<file path="src/rtl/wait_fare_meter_pkg.sv">
// Shared fare definitions: meter state encoding and default minute constants
// so that the divider, the display and the meter agree on unit lengths.
package wait_fare_meter_pkg;

   typedef enum logic [1:0] {
      ST_IDLE  = 2'd0,
      ST_GRACE = 2'd1,
      ST_BILL  = 2'd2
   } meter_state_e;

   localparam int DEF_DAY_UNIT_MIN   = 10;
   localparam int DEF_NIGHT_UNIT_MIN = 5;
   localparam int DEF_GRACE_MIN      = 3;

endpackage

</file>
<file path="src/rtl/wait_fare_meter_if.sv">
// Status/strobe bundle between the divider/trip logic (master) and the
// wait fare meter (slave).
//
// Signalling: there is no valid/ready back-pressure on this bundle.
// tick_min, trip_start and fare_pulse are one-cycle strobes sampled on the
// rising clk edge; every cycle a strobe is high counts as one event.
// trip_active, waiting and night_mode are levels sampled every cycle.
// wait_min, wait_units, in_grace and sat are registered status levels.
interface wait_fare_meter_if #(
   parameter int CNT_W = 8
);
   logic             tick_min;
   logic             trip_start;
   logic             trip_active;
   logic             waiting;
   logic             night_mode;
   logic             fare_pulse;
   logic [CNT_W-1:0] wait_min;
   logic [CNT_W-1:0] wait_units;
   logic             in_grace;
   logic             sat;

   modport master (
      output tick_min, trip_start, trip_active, waiting, night_mode,
      input  fare_pulse, wait_min, wait_units, in_grace, sat
   );

   modport slave (
      input  tick_min, trip_start, trip_active, waiting, night_mode,
      output fare_pulse, wait_min, wait_units, in_grace, sat
   );
endinterface

</file>
<file path="src/rtl/wait_fare_meter_sat_counter.sv">
// Saturating up-counter with synchronous clear; sat is high while the
// count sits at all-ones.
module wait_fare_meter_sat_counter #(
   parameter int W = 8
) (
   input  logic         clk,
   input  logic         rst,
   input  logic         clear,
   input  logic         inc,
   output logic [W-1:0] count,
   output logic         sat
);

   // Count up on inc, stop at all-ones, clear has priority.
   always_ff @(posedge clk or posedge rst) begin
      if (rst) begin
         count <= '0;
      end else if (clear) begin
         count <= '0;
      end else if (inc && (count != {W{1'b1}})) begin
         count <= count + W'(1);
      end
   end

   assign sat = &count;

endmodule

</file>
<file path="src/rtl/wait_fare_meter.sv">
// Waiting-time fare meter: qualifies minute strobes with trip/waiting
// status, burns a free grace period, then emits one fare pulse per
// completed billing unit (day or night length chosen at each unit load).
module wait_fare_meter
   import wait_fare_meter_pkg::*;
#(
   parameter int CNT_W          = 8,
   parameter int UNIT_W         = 5,
   parameter int DAY_UNIT_MIN   = DEF_DAY_UNIT_MIN,
   parameter int NIGHT_UNIT_MIN = DEF_NIGHT_UNIT_MIN,
   parameter int GRACE_MIN      = DEF_GRACE_MIN
) (
   input  logic                clk,
   input  logic                rst,
   wait_fare_meter_if.slave    bus,
   output meter_state_e        state
);

   localparam int                UNIT_MAX   = (1 << UNIT_W) - 1;
   localparam logic [UNIT_W-1:0] DAY_LEN    = UNIT_W'(DAY_UNIT_MIN);
   localparam logic [UNIT_W-1:0] NIGHT_LEN  = UNIT_W'(NIGHT_UNIT_MIN);
   localparam logic [UNIT_W-1:0] GRACE_INIT = UNIT_W'(GRACE_MIN);
   localparam logic              GRACE_ON   = (GRACE_MIN > 0) ? 1'b1 : 1'b0;

   if (DAY_UNIT_MIN < 1 || DAY_UNIT_MIN > UNIT_MAX) begin : g_bad_day
      $error("DAY_UNIT_MIN out of range 1..2^UNIT_W-1");
   end
   if (NIGHT_UNIT_MIN < 1 || NIGHT_UNIT_MIN > UNIT_MAX) begin : g_bad_night
      $error("NIGHT_UNIT_MIN out of range 1..2^UNIT_W-1");
   end
   if (GRACE_MIN < 0 || GRACE_MIN > UNIT_MAX) begin : g_bad_grace
      $error("GRACE_MIN must be below 2^UNIT_W");
   end

   meter_state_e      state_q;
   logic              fare_q;
   logic              in_grace_q;
   logic [UNIT_W-1:0] grace_q;
   logic [UNIT_W-1:0] unit_q;
   logic [UNIT_W-1:0] reload_len;
   logic              qtick;
   logic              min_inc;
   logic              unit_done;
   logic              wmin_sat;
   logic              units_sat;

   // trip_start wins over a coincident tick, so the tick is masked here.
   assign qtick      = bus.tick_min & bus.trip_active & bus.waiting & ~bus.trip_start;
   assign reload_len = bus.night_mode ? NIGHT_LEN : DAY_LEN;
   assign min_inc    = qtick & (state_q != ST_IDLE);
   // A unit completing right after a pulse is held at 1 until the next
   // qualified minute, so fare_pulse can never be high two cycles running.
   assign unit_done  = qtick & (state_q == ST_BILL) & (unit_q == UNIT_W'(1)) & ~fare_q;

   // Meter FSM with grace/unit down-counters and the registered fare pulse.
   always_ff @(posedge clk or posedge rst) begin
      if (rst) begin
         state_q    <= ST_IDLE;
         fare_q     <= 1'b0;
         in_grace_q <= GRACE_ON;
         grace_q    <= GRACE_INIT;
         unit_q     <= DAY_LEN;
      end else begin
         fare_q <= 1'b0;
         if (bus.trip_start) begin
            state_q    <= ST_IDLE;
            in_grace_q <= GRACE_ON;
            grace_q    <= GRACE_INIT;
            unit_q     <= DAY_LEN;
         end else begin
            unique case (state_q)
               ST_IDLE: begin
                  // Resuming a trip skips grace if it was already used up.
                  if (bus.trip_active) begin
                     state_q <= (grace_q != '0) ? ST_GRACE : ST_BILL;
                  end
               end
               ST_GRACE: begin
                  if (!bus.trip_active) begin
                     state_q <= ST_IDLE;
                  end else if (qtick) begin
                     grace_q <= grace_q - UNIT_W'(1);
                     if (grace_q == UNIT_W'(1)) begin
                        in_grace_q <= 1'b0;
                        state_q    <= ST_BILL;
                        unit_q     <= reload_len;
                     end
                  end
               end
               ST_BILL: begin
                  if (!bus.trip_active) begin
                     state_q <= ST_IDLE;
                  end else if (qtick) begin
                     if (unit_q != UNIT_W'(1)) begin
                        unit_q <= unit_q - UNIT_W'(1);
                     end else if (unit_done) begin
                        fare_q <= 1'b1;
                        unit_q <= reload_len;
                     end
                  end
               end
               default: begin
                  state_q <= ST_IDLE;
               end
            endcase
         end
      end
   end

   wait_fare_meter_sat_counter #(.W(CNT_W)) u_wait_min (
      .clk   (clk),
      .rst   (rst),
      .clear (bus.trip_start),
      .inc   (min_inc),
      .count (bus.wait_min),
      .sat   (wmin_sat)
   );

   wait_fare_meter_sat_counter #(.W(CNT_W)) u_wait_units (
      .clk   (clk),
      .rst   (rst),
      .clear (bus.trip_start),
      .inc   (unit_done),
      .count (bus.wait_units),
      .sat   (units_sat)
   );

   // Counters only move up within a trip, so an at-max flag is already sticky.
   assign bus.sat        = wmin_sat | units_sat;
   assign bus.fare_pulse = fare_q;
   assign bus.in_grace   = in_grace_q;
   assign state          = state_q;

endmodule

</file>
<file path="src/flat_wrapper.sv">
// flat-port wrapper written by rule: the top's interface ports become plain ports
module wait_fare_meter_flat import wait_fare_meter_pkg::*;
#(
   parameter int CNT_W          = 8,
   parameter int UNIT_W         = 5,
   parameter int DAY_UNIT_MIN   = DEF_DAY_UNIT_MIN,
   parameter int NIGHT_UNIT_MIN = DEF_NIGHT_UNIT_MIN,
   parameter int GRACE_MIN      = DEF_GRACE_MIN
)
  (clk, rst, state, bus_tick_min, bus_trip_start, bus_trip_active, bus_waiting, bus_night_mode, bus_fare_pulse, bus_wait_min, bus_wait_units, bus_in_grace, bus_sat);
  wait_fare_meter_if #(.CNT_W(CNT_W)) bus_i ();
  input  logic clk;
  input  logic rst;
  output meter_state_e state;
  input wire logic [$bits(bus_i.tick_min)-1:0] bus_tick_min;
  input wire logic [$bits(bus_i.trip_start)-1:0] bus_trip_start;
  input wire logic [$bits(bus_i.trip_active)-1:0] bus_trip_active;
  input wire logic [$bits(bus_i.waiting)-1:0] bus_waiting;
  input wire logic [$bits(bus_i.night_mode)-1:0] bus_night_mode;
  output wire logic [$bits(bus_i.fare_pulse)-1:0] bus_fare_pulse;
  output wire logic [$bits(bus_i.wait_min)-1:0] bus_wait_min;
  output wire logic [$bits(bus_i.wait_units)-1:0] bus_wait_units;
  output wire logic [$bits(bus_i.in_grace)-1:0] bus_in_grace;
  output wire logic [$bits(bus_i.sat)-1:0] bus_sat;
  assign bus_i.tick_min = bus_tick_min;
  assign bus_i.trip_start = bus_trip_start;
  assign bus_i.trip_active = bus_trip_active;
  assign bus_i.waiting = bus_waiting;
  assign bus_i.night_mode = bus_night_mode;
  assign bus_fare_pulse = bus_i.fare_pulse;
  assign bus_wait_min = bus_i.wait_min;
  assign bus_wait_units = bus_i.wait_units;
  assign bus_in_grace = bus_i.in_grace;
  assign bus_sat = bus_i.sat;
  wait_fare_meter #(.CNT_W(CNT_W), .UNIT_W(UNIT_W), .DAY_UNIT_MIN(DAY_UNIT_MIN), .NIGHT_UNIT_MIN(NIGHT_UNIT_MIN), .GRACE_MIN(GRACE_MIN)) u_core (.clk(clk), .rst(rst), .bus(bus_i), .state(state));
endmodule
</file>
<file path="config.mk">
export PLATFORM = asap7
export DESIGN_NAME = wait_fare_meter_flat
export DESIGN_NICKNAME = d
export VERILOG_FILES = /design/src/rtl/wait_fare_meter_pkg.sv /design/src/rtl/wait_fare_meter_if.sv /design/src/rtl/wait_fare_meter_sat_counter.sv /design/src/rtl/wait_fare_meter.sv /design/src/flat_wrapper.sv
export SDC_FILE = /design/constraint.sdc
export NUM_CORES = 1
export LEC_CHECK = 0
export ABC_AREA = 1
export BUFFER_PORTS_ARGS = -buffer_cell BUFx4_ASAP7_75t_R
export CORE_AREA = 1 1 12.2 12.4
export CORNER = TC
export CTS_BUF_LIST = BUFx16f_ASAP7_75t_R
export DETAILED_ROUTE_END_ITERATION = 16
export DIE_AREA = 0 0 13.2 13.4
export GPL_TIMING_DRIVEN = 1
export HOLD_SLACK_MARGIN = 2.0
export REMOVE_ABC_BUFFERS = 1
export SLEW_MARGIN = 10
export SYNTH_ARGS = -nofsm -noshare
export SYNTH_HDL_FRONTEND = slang
export SYNTH_SLANG_ARGS = --single-unit
</file>
<file path="constraint.sdc">
# times in ps, capacitances in fF
create_clock -name clk -period 650 [get_ports clk]
set_clock_uncertainty 10 [all_clocks]
set_input_delay 97.5 -clock clk [delete_from_list [all_inputs] [get_ports clk]]
set_output_delay 97.5 -clock clk [all_outputs]
set_load 5 [all_outputs]
</file>
Word-level counts from Yosys, hierarchy flattened --
Cells that the tools add are included.
Cells by class: add/subtract/negate cells 4, multiply operators 0, divide/modulo/power cells 0, magnitude comparators 0, equal/unequal tests 17, shift-type cells 0, multiplexer cells 37, bitwise gates (word level) 10, reductions and logical operators 18
Operators by type and width (number):
- $mux W5 | 12
- $mux W8 | 4
- $add A8 B1 Y8 const B | 2
- $ne A8 B8 Y1 const B | 2
- $reduce_and A8 Y1 | 2
- $mux W2 | 7
- $reduce_bool A2 Y1 | 7
- $ne A3 B3 Y1 const B | 4
- $mux W1 | 11
- $eq A5 B1 Y1 const B | 2
- $pmux W5 S2 | 1
- $sub A5 B1 Y5 const B | 2
- $ne A3 B2 Y1 const B | 3
- $ne A4 B3 Y1 const B | 2
- $reduce_and A4 Y1 | 2
- $and A1 B1 Y1 | 7
- $reduce_and A7 Y1 | 1
- $pmux W2 S3 | 1
- $ne A5 B1 Y1 const B | 1
- $reduce_bool A5 Y1 | 1
- $mux W4 | 1
- $ne A4 B4 Y1 const B | 1
- $reduce_and A3 Y1 | 1
- $reduce_bool A3 Y1 | 1
- other kinds (6) | 8
Word-level totals: register bits after elaboration 30, bits in latches 0, memory bits (writable) 0, memory bits (read-only) 0, input port bits 7, output and inout bits 21, word-level logic and storage cells 93, memories kept 0

Longest topological paths before layout --
Gate-level depths: netlist of the first run.
depth in word-level cells 12, gate-level depth with buffers 8, depth with buffers taken out 8

Hierarchy --
From an unflattened synthesis of the first run, not the netlist that was laid out.
Unflattened totals: cell total of the unflattened synthesis 255, area, all modules 33.374 um^2
Modules (own cells, without submodules):
- wait_fare_meter | times used 1, cells an instance 128, area each 16.359 um^2
- wait_fare_meter_sat_counter at u_core.u_wait_units | times used 1, cells an instance 65, area each 8.544 um^2
- wait_fare_meter_sat_counter at u_core.u_wait_min | times used 1, cells an instance 62, area each 8.471 um^2

Worst setup path before layout of the first run --
No wires, ideal clock.
path type register to output, from register u_core.u_wait_units.count[4], to output port bus_sat, arrival 211.9 ps, data required time 542.5 ps, path slack 330.6 ps, stages on the path, launching flop included 5, path through DFFASRHQNx1 > INVx2 > NAND3x1 > NOR3x1 > AO32x1
On the way: longest elaborated chain between the ends 2
Ends and longest elaborated chain:
- from (decl) | RTL line wait_fare_meter_sat_counter.sv:10 | output logic [W-1:0] count,
- from (signal assigned) | RTL line wait_fare_meter_sat_counter.sv:21 | count <= count + W'(1);
- $reduce_and A8 Y1 | RTL line wait_fare_meter_sat_counter.sv:25 | assign sat = &count;
- $or A1 B1 Y1 | RTL line wait_fare_meter.sv:129 | assign bus.sat = wmin_sat | units_sat;
- to (decl) | RTL line flat_wrapper.sv:24 | output wire logic [$bits(bus_i.sat)-1:0] bus_sat;
No other way between the ends.

Final worst setup path of the first run --
from register u_core.u_wait_units.count[0], to output port bus_sat
Same word-level chain as after synthesis.

==> results by group, run 1 <==
Timing
  – F_max: between 2000 and 3000 MHz
  – Fin crit share: 59.6%
  – Finish-stage setup viols: 0
  – RSZ-0062 raised after global routing: false
  – Slew headroom: 33.5%
  – Minimum clock period: 387 ps
  – Tightest Pin Transition: 213 ps
  – Max Slew Vio Count: 0
  – Final setup TNS: 0 ps
  – Final hold vios: 0

GRT
  – Total Routing Usage GR: under 10%
  – Number of global-route vias before repair: 2,006
  – GRT overflow: 0
  – First-pass GRT wire length: 962 um
  – Largest net degree at the start of global routing: 24

Synthesis
  – Main synth FF type: DFFASRHQNx1
  – Register area share after synthesis: 35.6%
  – Top post-synthesis cells by area: DFFASRHQNx1 (36%), NAND2x1 (12%), OAI21x1 (10%)
  – Warning count from the yosys run: 1
  – FF+latch count, synth: 30
  – Syn_area_per_cell: 0.135 um2
  – Largest area contributor in the synthesized netlist: DFFASRHQNx1
  – Asr flop ratio synth: between 90% and 100%
  – Synth top area share: a little over a third
  – Unique cell type count in the Yosys netlist: 29
  – Cells after synthesis: 237
  – Cell Area, Synth: 31.9 um2

Job
  – Max Cap Viol: 0

Floorplanning
  – Ports: 28
  – Die extent in x: 13.2 um
  – Die area: around 180 um2
  – Initial core utilization: around a quarter
  – Core ar.: about 120 um2
  – Die height: 13.4 um
  – Row cnt: 41

Hold path
  – Hold path depth: 1
  – WHS Endpoint: u_core.u_wait_min.count[6]
  – Hold Crit Class: register to register
  – Hold_sp: u_core.u_wait_min.count[6]

Clock tree
  – CTS Buf Count: 5
  – Max clock buf depth: 2
  – Clock slew at reported path FFs: between 9 and 10 ps
  – CTS tree: built
  – Clock latency at the later pin of the worst-skew pair: 40 ps
  – CTS H-tree depth: 2
  – # hold bufs at CTS: 0
  – Post-CTS sizing: 0
  – Clock Tree Root: BUFx16f
  – Clock sinks: 30
  – Post-CTS setup buffers: 0

Worst setup path
  – R2r setup slk: 364 ps
  – Crit path kind: register to primary output
  – Worst r2r dst: u_core.u_wait_units.count[0]
  – Crit-path leading delay family: simple AND/OR/NAND/NOR gates
  – Worst Path Buf+Inv: 1
  – Worst R2R Start: u_core.u_wait_units.count[1]
  – Slowest CP cell: DFFASRHQNx1
  – Critical path, cell by cell: NOR2x2, NAND3x1, NOR3x1, AO32x1, BUFx4
  – Startpoint types: register
  – CP max stage delay: slightly below 80 ps
  – Worst R2R Path Depth: 6
  – Worst EP arrival: approximately 280 ps
  – Worst-path fanout max: 4
  – Req. time, crit path: 543 ps
  – Crit. End Element: primary output

Drt
  – Vias: 2,080
  – Post-route ant nets: 0
  – Wire length per cell: 1.47 um
  – DRT iter0 DRCs: 31
  – DRC violation count after routing: 0
  – Total wire length: 559 um
  – Drt pass-1 iters: 2
  – Vias per inst: 5.47

Power
  – Cell Pwr Density: roughly 4000 mW/mm2
  – Static Leak: 30.7 nW
  – VDD IR max: ~2.1 mV

Placement
  – Buffers on Ports: 27
  – Post-DP HPWL: around 450 um
  – Final Wtd Congestion: about 0.54
  – Placed Area: 37.9 um2

Cells and area
  – Fill count: a little under 600
  – Area Overhead vs Synth: 24.4%
  – Fin area: 39.7 um2
  – Diode count: 0
  – Layout cell share with drive strength beyond 1: 26.5%
  – Final net count: 304

Outcome
  – Status: finished clean
[state kept, by name, indices dropped and copies added, names as in the netlist]
| signal | flops |
|---|---|
| u_core.u_wait_min.count | 8 |
| u_core.bus.in_grace | 1 |
| u_core.grace_q | 5 |
| u_core.unit_q | 5 |
| u_core.bus.fare_pulse | 1 |
| u_core.state | 2 |
| u_core.u_wait_units.count | 8 |
[worst register-to-register path: cells and delay by family, from the launching register on]
family,cells,stage delay [ps]
simple gates,5,129
flops,1,79
compound gates,1,49
[worst max path at each step]
stage / from / slack, ps / endpoint / cells past startpoint
2_1_floorplan: u_core.u_wait_units.count[4] / 331 / bus_sat / 4
3_3_place_gp: bus_trip_start / 289 / u_core.u_wait_units.count[6] / 9
3_5_place_dp: bus_trip_start / 284 / u_core.u_wait_units.count[6] / 9
4_1_cts: u_core.u_wait_units.count[0] / 260 / bus_sat / 5
5_1_grt: u_core.u_wait_units.count[1] / 254 / bus_sat / 5
6_report: u_core.u_wait_units.count[0] / 263 / bus_sat / 5
[layout by cell type (no fill, tap or decap)]
cell type    netlist  final
OA21x2             2      2
DFFASRHQNx1       30     30
AOI21x1           12     12
NOR2x1            22     22
INVx1             26     26
INVx3              1      3
AO32x1             1      1
INVx2              9     10
XNOR2x2            1      1
BUFx16f            0      5
AND2x2             5      5
NOR3x1             3      3
NAND2x2            3      3
AND3x1             5      5
NOR2x2             6      6
AOI211x1           1      1
TIEHIx1            1     30
AND3x2             1      1
AOI22x1            1      1
XOR2x2            12     12
NAND2x1           43     43
BUFx3              0      1
AO21x1            10     10
INVx4              2      2
NAND3x2            1      1
BUFx4              0     27
OR3x1              1      1
OAI21x1           28     28
NAND3x1            6      6
[Yosys cell counts, types with 2 or more instances]
cell          n
NAND3x1       6
AND2x2        5
NAND2x2       3
AOI21x1      12
DFFASRHQNx1  30
OA21x2        2
INVx1        26
AND3x1        5
INVx4         2
BUFx2         2
AO21x1       10
XOR2x2       12
OAI21x1      28
NOR3x1        3
INVx2         9
NOR2x2        6
NOR2x1       22
NAND2x1      43
[area by class of cell]
class,count,area (um2),area share (%)
multi-input combinational,164,18.1,45.5
sequential,30,11.4,28.6
timing repair buffer,28,2.84,7.16
tap,82,2.39,6.02
inverter,38,1.91,4.81
clock buffer,5,1.60,4.04
tie,30,1.31,3.31
clock inverter,3,0.204,0.514
[metal layers]
| layer | vias up | routed length [um] | GRT usage [%] | part of all wire, % |
|---|---|---|---|---|
| M1 | 832 | - | - | - |
| M2 | 1154 | 228 | 9.39 | 41 |
| M3 | 71 | 286 | 8.32 | 51 |
| M4 | 23 | 30 | 1.27 | 5.4 |
| M5 | 0 | 14 | 1.05 | 2.5 |
| M6 | 0 | 0 | 0 | 0 |
| M7 | - | 0 | 0 | 0 |
[where the power goes]
part | switching (mW) | total, mW | internal, mW
Clock | 0.0267 | 0.0812 | 0.0546
Sequential | 0.00413 | 0.0417 | 0.0376
Combinational | 0.0236 | 0.0364 | 0.0128
[through the flow]
step                      cells  total power [mW]  setup WS (ps)  utilization (%)  hold WS (ps)
after floorplan             262            0.0729            331                -          51.6
after global placement      372            0.0786            289             30.8          53.6
after detailed placement    372            0.0789            284             30.8          54.2
after CTS                   380             0.160            260             32.2          54.1
after global routing        380             0.164            254             32.2          55.4
final                       380             0.159            263             32.2          54.1
[kinds of logic (layout without fill, tap and decap cells)]
| family | after synthesis | count (layout) | synth area share [%] |
|---|---|---|---|
| buffers and inverters | 42 | 74 | 7.63 |
| and+or+nand+nor | 96 | 96 | 30.7 |
| xor gates and xnor gates | 13 | 13 | 6.53 |
| DFF | 30 | 30 | 35.6 |
| other | 1 | 30 | 0.137 |
| AOI/OAI and AO/OA | 55 | 55 | 19.4 |
Power figures use the tool's default switching activity.
==> run 2: changes to the inputs <==
==> constraint.sdc (replaced) <==
# times in ps, capacitances in fF
create_clock -name clk -period 380 [get_ports clk]
set_clock_uncertainty 10 [all_clocks]
set_input_delay 57 -clock clk [delete_from_list [all_inputs] [get_ports clk]]
set_output_delay 57 -clock clk [all_outputs]
set_load 5 [all_outputs]
==> run 2 against run 1 <==
  * First-iteration DRC count is 55% lower
  * Routed wire length grew 3.2%
  * Sequential power grew 71%
  * Critical path depth stayed put
  * Die area stayed put
  * Global-route usage is essentially flat
  * Sequential cell count did not move
  * Total power up 71%
  * Via count rose by 1.5%
  * Register-to-register slack worse by 270 ps
  * Final cell count up 0.26%
  * Worst hold slack lost 17 ps
  * Largest cell class unchanged
  * Largest power group unchanged
==> results by group, run 2 (same netlist as run 1, synthesis figures left out) <==
Clock tree
  – CTS tree: built
  – Clock latency at the later pin of the worst-skew pair: 40 ps
  – Clock sinks: 30
  – CTS Buf Count: 5
  – Post-CTS sizing: 0
  – Post-CTS setup buffers: 0
  – # hold bufs at CTS: 0
  – Max clock buf depth: 2
  – Clock slew at reported path FFs: about 9.9 ps
  – CTS H-tree depth: 2
  – Clock Tree Root: BUFx16f

Cells and area
  – Non-filler instance count after layout: 381
  – Final net count: 305
  – Seq. cell area: 11.4 um2
  – Commonest non-fill, non-tap cell in the layout: NAND2x1
  – Highest-count cells in the layout ignoring fill and taps: NAND2x1 (43), DFFASRHQNx1 (30), TIEHIx1 (30)
  – Regs by FF count: u_core.u_wait_min.count (8), u_core.u_wait_units.count (8)
  – Fill count: around 570
  – Area Overhead vs Synth: 24.7%
  – Layout cell share with drive strength beyond 1: approximately 27%
  – Multi-input gate area: 18.1 um2
  – Diode count: 0

GRT
  – First-pass GRT wire length: approximately 950 um
  – Largest net degree at the start of global routing: 21
  – Total Routing Usage GR: 4.11%
  – GRT overflow: 0
  – Number of global-route vias before repair: 2,014

Drt
  – Vias: approximately 2,100
  – DRC violation count after routing: 0
  – Post-route ant nets: 0
  – Wire length per cell: 1.51 um
  – Drt pass-1 iters: 2
  – Vias per inst: 5.54
  – Total wire length: 577 um
  – DRT iter0 DRCs: 14

Timing
  – Final hold vios: 0
  – Fin Hold WS: between 30 and 40 ps
  – Minimum clock period: 342 ps
  – RSZ-0062 raised after global routing: false
  – Tightest Pin Transition: between 100 and 150 ps
  – Finish-stage setup viols: 0
  – Slew headroom: 66.1%
  – Final setup TNS: 0 ps
  – F_max: 2930 MHz
  – Fin crit share: 89.9%
  – Max Slew Vio Count: 0

Placement
  – Final Wtd Congestion: 0.526
  – Placed insts: around 370
  – Post-DP HPWL: about 450 um
  – Buffers on Ports: 27

Worst setup path
  – Worst EP arrival: 275 ps
  – Worst Path Buf+Inv: 1
  – Startpoint types: register
  – Worst R2R Start: u_core.state[0]
  – Crit path kind: register to primary output
  – Worst-path fanout max: 4
  – Worst setup path startpoint: u_core.u_wait_units.count[1]
  – Critical path, cell by cell: NOR2x2, NAND3x1, NOR3x1, AO32x1, BUFx4
  – Slowest CP cell: DFFASRHQNx1
  – CP max stage delay: 78 ps
  – Req. time, crit path: 313 ps
  – Crit-path leading delay family: simple AND/OR/NAND/NOR gates
  – Crit. End Element: primary output

Floorplanning
  – Die extent in x: 13.2 um
  – Core ar.: 123 um2
  – Die area: 177 um2
  – Row cnt: 41
  – Die height: 13.4 um
  – Ports: 28
  – Initial core utilization: 25.9%

Hold path
  – Hold_sp: bus_trip_start
  – Hold Crit Class: primary input to register

Job
  – Max Cap Viol: 0

Outcome
  – Status: finished clean

Power
  – Cell Pwr Density: 6840 mW/mm2
  – Static Leak: 30.8 nW
  – VDD IR max: 2.96 mV
  – Post-layout power: 0.272 mW
==> run 2: path summary, 6_finish.rpt <==
path	cells past startpoint	end	slack [ps]
setup / recovery	5	bus_sat	38
hold / removal	2	u_core.grace_q[3]	38
setup reg to reg	7	u_core.unit_q[2]	97
hold reg to reg	1	u_core.u_wait_min.count[6]	54
max in group asynchronous	3	u_core.unit_q[2]	233
min in group asynchronous	2	u_core.grace_q[2]	39
==> run 2: area by class of cell <==
type	count	share of cell area, %
multi-input combinational	164	45.4
tie	30	3.30
sequential	30	28.6
timing repair buffer	29	7.37
clock inverter	3	0.513
tap	82	6.01
inverter	38	4.80
clock buffer	5	4.03
==> run 2: report_power, final <==
part	switching [mW]	total, mW	internal [mW]
logic	0.0408	0.0628	0.0220
registers	0.00705	0.0714	0.0643
clock network	0.0449	0.138	0.0932
total	0.0927	0.272	0.180
==> run 2: through the flow <==
step | setup WS (ps) | utilization [%] | area [um2]
6_report | 38.5 | 32.3 | 39.8
4_1_cts | 36.0 | 32.3 | 39.8
5_1_grt | 27.1 | 32.3 | 39.8
3_5_place_dp | 80.3 | 30.8 | 38.0
3_3_place_gp | 84.0 | 30.8 | 38.0
2_1_floorplan | 101 | - | 32.7
==> run 2: layer usage <==
metal	part of all wire, %	up-vias	track usage [%]	routed length (um)
M7	0	-	0	0
M6	0	0	0	0
M5	2.8	0	1.05	16
M4	6.2	21	1.31	36
M3	52	92	8.74	298
M2	39	1165	8.86	225
M1	-	834	-	-
==> run 2: worst reg2reg max path: stages, from the launching register on <==
cell,delay [ps]
DFFASRHQNx1,78
NAND2x2,42
INVx4,21
NAND3x2,24
OAI21x1,18
OAI21x1,36
NAND2x1,19
NAND2x1,15
==> run 3: changes to the inputs <==
--- a/config.mk
+++ b/config.mk
@@ -7,6 +7,8 @@
 export LEC_CHECK = 0
 export ABC_AREA = 1
 export BUFFER_PORTS_ARGS = -buffer_cell BUFx4_ASAP7_75t_R
+export CELL_PAD_IN_SITES_DETAIL_PLACEMENT = 1
+export CELL_PAD_IN_SITES_GLOBAL_PLACEMENT = 2
 export CORE_AREA = 1 1 12.2 12.4
 export CORNER = TC
 export CTS_BUF_LIST = BUFx16f_ASAP7_75t_R
@@ -14,6 +16,7 @@
 export DIE_AREA = 0 0 13.2 13.4
 export GPL_TIMING_DRIVEN = 1
 export HOLD_SLACK_MARGIN = 2.0
+export PLACE_DENSITY_LB_ADDON = 0.1
 export REMOVE_ABC_BUFFERS = 1
 export SLEW_MARGIN = 10
 export SYNTH_ARGS = -nofsm -noshare
==> run 3 against run 2 <==
  * Count of clock-buffer cells in the layout unchanged
  * Non-clock buffer count up 1
  * Sequential share of layout area about the same
  * Clock power about the same
  * Routed wire length up 8.8%
  * Critical path type unchanged
  * Sequential power about the same
  * Utilization about the same
==> results by group, run 3 (same netlist as run 1, synthesis figures left out) <==
Outcome
  – Status: finished clean

GRT
  – GRT overflow: 0
  – Total Routing Usage GR: 4.76%
  – First-pass GRT wire length: ~1100 um
  – Number of global-route vias before repair: 2,175
  – Largest net degree at the start of global routing: 15

Clock tree
  – Clock sinks: 30
  – Max clock buf depth: 2
  – Clock latency at the later pin of the worst-skew pair: about 40 ps
  – Post-CTS setup buffers: 0
  – # hold bufs at CTS: 0
  – CTS H-tree depth: 2
  – Clock Tree Root: BUFx16f
  – Post-CTS sizing: 0
  – Clock slew at reported path FFs: 10 ps
  – CTS Buf Count: 5
  – CTS tree: built

Drt
  – Wire length per cell: 1.64 um
  – Vias: 2,096
  – Drt pass-1 iters: 2
  – Post-route ant nets: 0
  – Total wire length: 628 um
  – DRT iter0 DRCs: 12
  – DRC violation count after routing: 0
  – Vias per inst: 5.49

Cells and area
  – Regs by FF count: u_core.u_wait_min.count (8), u_core.u_wait_units.count (8)
  – Highest-count cells in the layout ignoring fill and taps: NAND2x1 (43), DFFASRHQNx1 (30), TIEHIx1 (30)
  – Fill count: 717
  – Fin area: 39.8 um2
  – Final net count: roughly 310
  – Area Overhead vs Synth: 24.8%
  – Diode count: 0
  – Layout cell share with drive strength beyond 1: 26.7%
  – Commonest non-fill, non-tap cell in the layout: NAND2x1

Timing
  – Fin crit share: 90.1%
  – Max Slew Vio Count: 0
  – Finish-stage setup viols: 0
  – Tightest Pin Transition: approximately 140 ps
  – Final setup TNS: 0 ps
  – Slew headroom: 54.7%
  – Final hold vios: 0
  – RSZ-0062 raised after global routing: false
  – Minimum clock period: 342 ps
  – F_max: just under 3000 MHz

Power
  – VDD IR max: 2.23 mV
  – Static Leak: 30.8 nW
  – Cell Pwr Density: slightly below 7000 mW/mm2

Placement
  – Buffers on Ports: 27
  – Post-DP HPWL: 493 um
  – Final Wtd Congestion: 0.497
  – Placed Area: 38.1 um2

Floorplanning
  – Ports: 28
  – Die area: 177 um2
  – Core ar.: 123 um2
  – Initial core utilization: between 20% and 30%
  – Row cnt: 41
  – Die extent in x: 13.2 um
  – Die height: 13.4 um

Hold path
  – Hold Crit Class: primary input to register
  – Hold_sp: bus_trip_start

Worst setup path
  – Worst-path fanout max: 4
  – Crit. End Element: primary output
  – Req. time, crit path: ~310 ps
  – Worst R2R Start: u_core.u_wait_units.count[1]
  – Worst EP arrival: 275 ps
  – Worst setup path startpoint: u_core.u_wait_units.count[1]
  – Crit path kind: register to primary output
  – Startpoint types: register

Job
  – Max Cap Viol: 0
-- run 3: cell types whose count changed in the layout (fill, tap and decap cells not counted), sizes merged --
cell  delta
BUF      +1
-- run 3: final timing paths --
check,end,slack [ps],cells after the start
max,bus_sat,38,5
min,u_core.grace_q[4],36,2
max reg2reg,u_core.u_wait_units.count[0],98,6
min reg2reg,u_core.u_wait_min.count[6],54,1
max in group asynchronous,u_core.u_wait_units.count[5],229,3
min in group asynchronous,u_core.unit_q[2],48,2
-- run 3: routing by layer --
layer | vias up | global-route usage (%) | wire length [um]
M7 | - | 0 | 0
M6 | 0 | 0 | 0
M5 | 0 | 1.38 | 19
M4 | 22 | 1.49 | 24
M3 | 49 | 9.71 | 308
M2 | 1189 | 10.6 | 277
M1 | 836 | - | -
-- run 3: area by class of cell --
| cell class | instances | area (um2) | share of cell area, % |
|---|---|---|---|
| clock buffer | 5 | 1.60 | 4.03 |
| multi-input combinational | 164 | 18.1 | 45.4 |
| inverter | 38 | 1.91 | 4.80 |
| sequential | 30 | 11.4 | 28.6 |
| tap | 82 | 2.39 | 6.00 |
| clock inverter | 3 | 0.160 | 0.403 |
| timing repair buffer | 30 | 3.02 | 7.58 |
| tie | 30 | 1.31 | 3.29 |
-- run 3: where the power goes --
group          leakage (nW)  internal [mW]  switching, mW
registers              4.57         0.0643        0.00703
clock network          2.69         0.0923         0.0448
logic                  23.5         0.0222         0.0409
-- run 3: per-stage QoR --
stage	power [mW]	std cells	hold slack, ps	setup WS [ps]	util [%]
floorplan	0.125	262	41.6	101	-
global placement	0.137	374	54.5	80.2	30.9
detailed placement	0.136	374	54.7	79.0	30.9
CTS	0.275	382	35.5	34.0	32.3
global route	0.283	382	36.5	21.9	32.3
finish	0.272	382	35.7	37.7	32.3
-- run 3: critical path, cell delays in order, from the launching register on --
cell and delay [ps]:
DFFASRHQNx1 77, NOR2x2 28, NAND3x1 29, NOR3x1 29, AO32x1 40, BUFx4 31
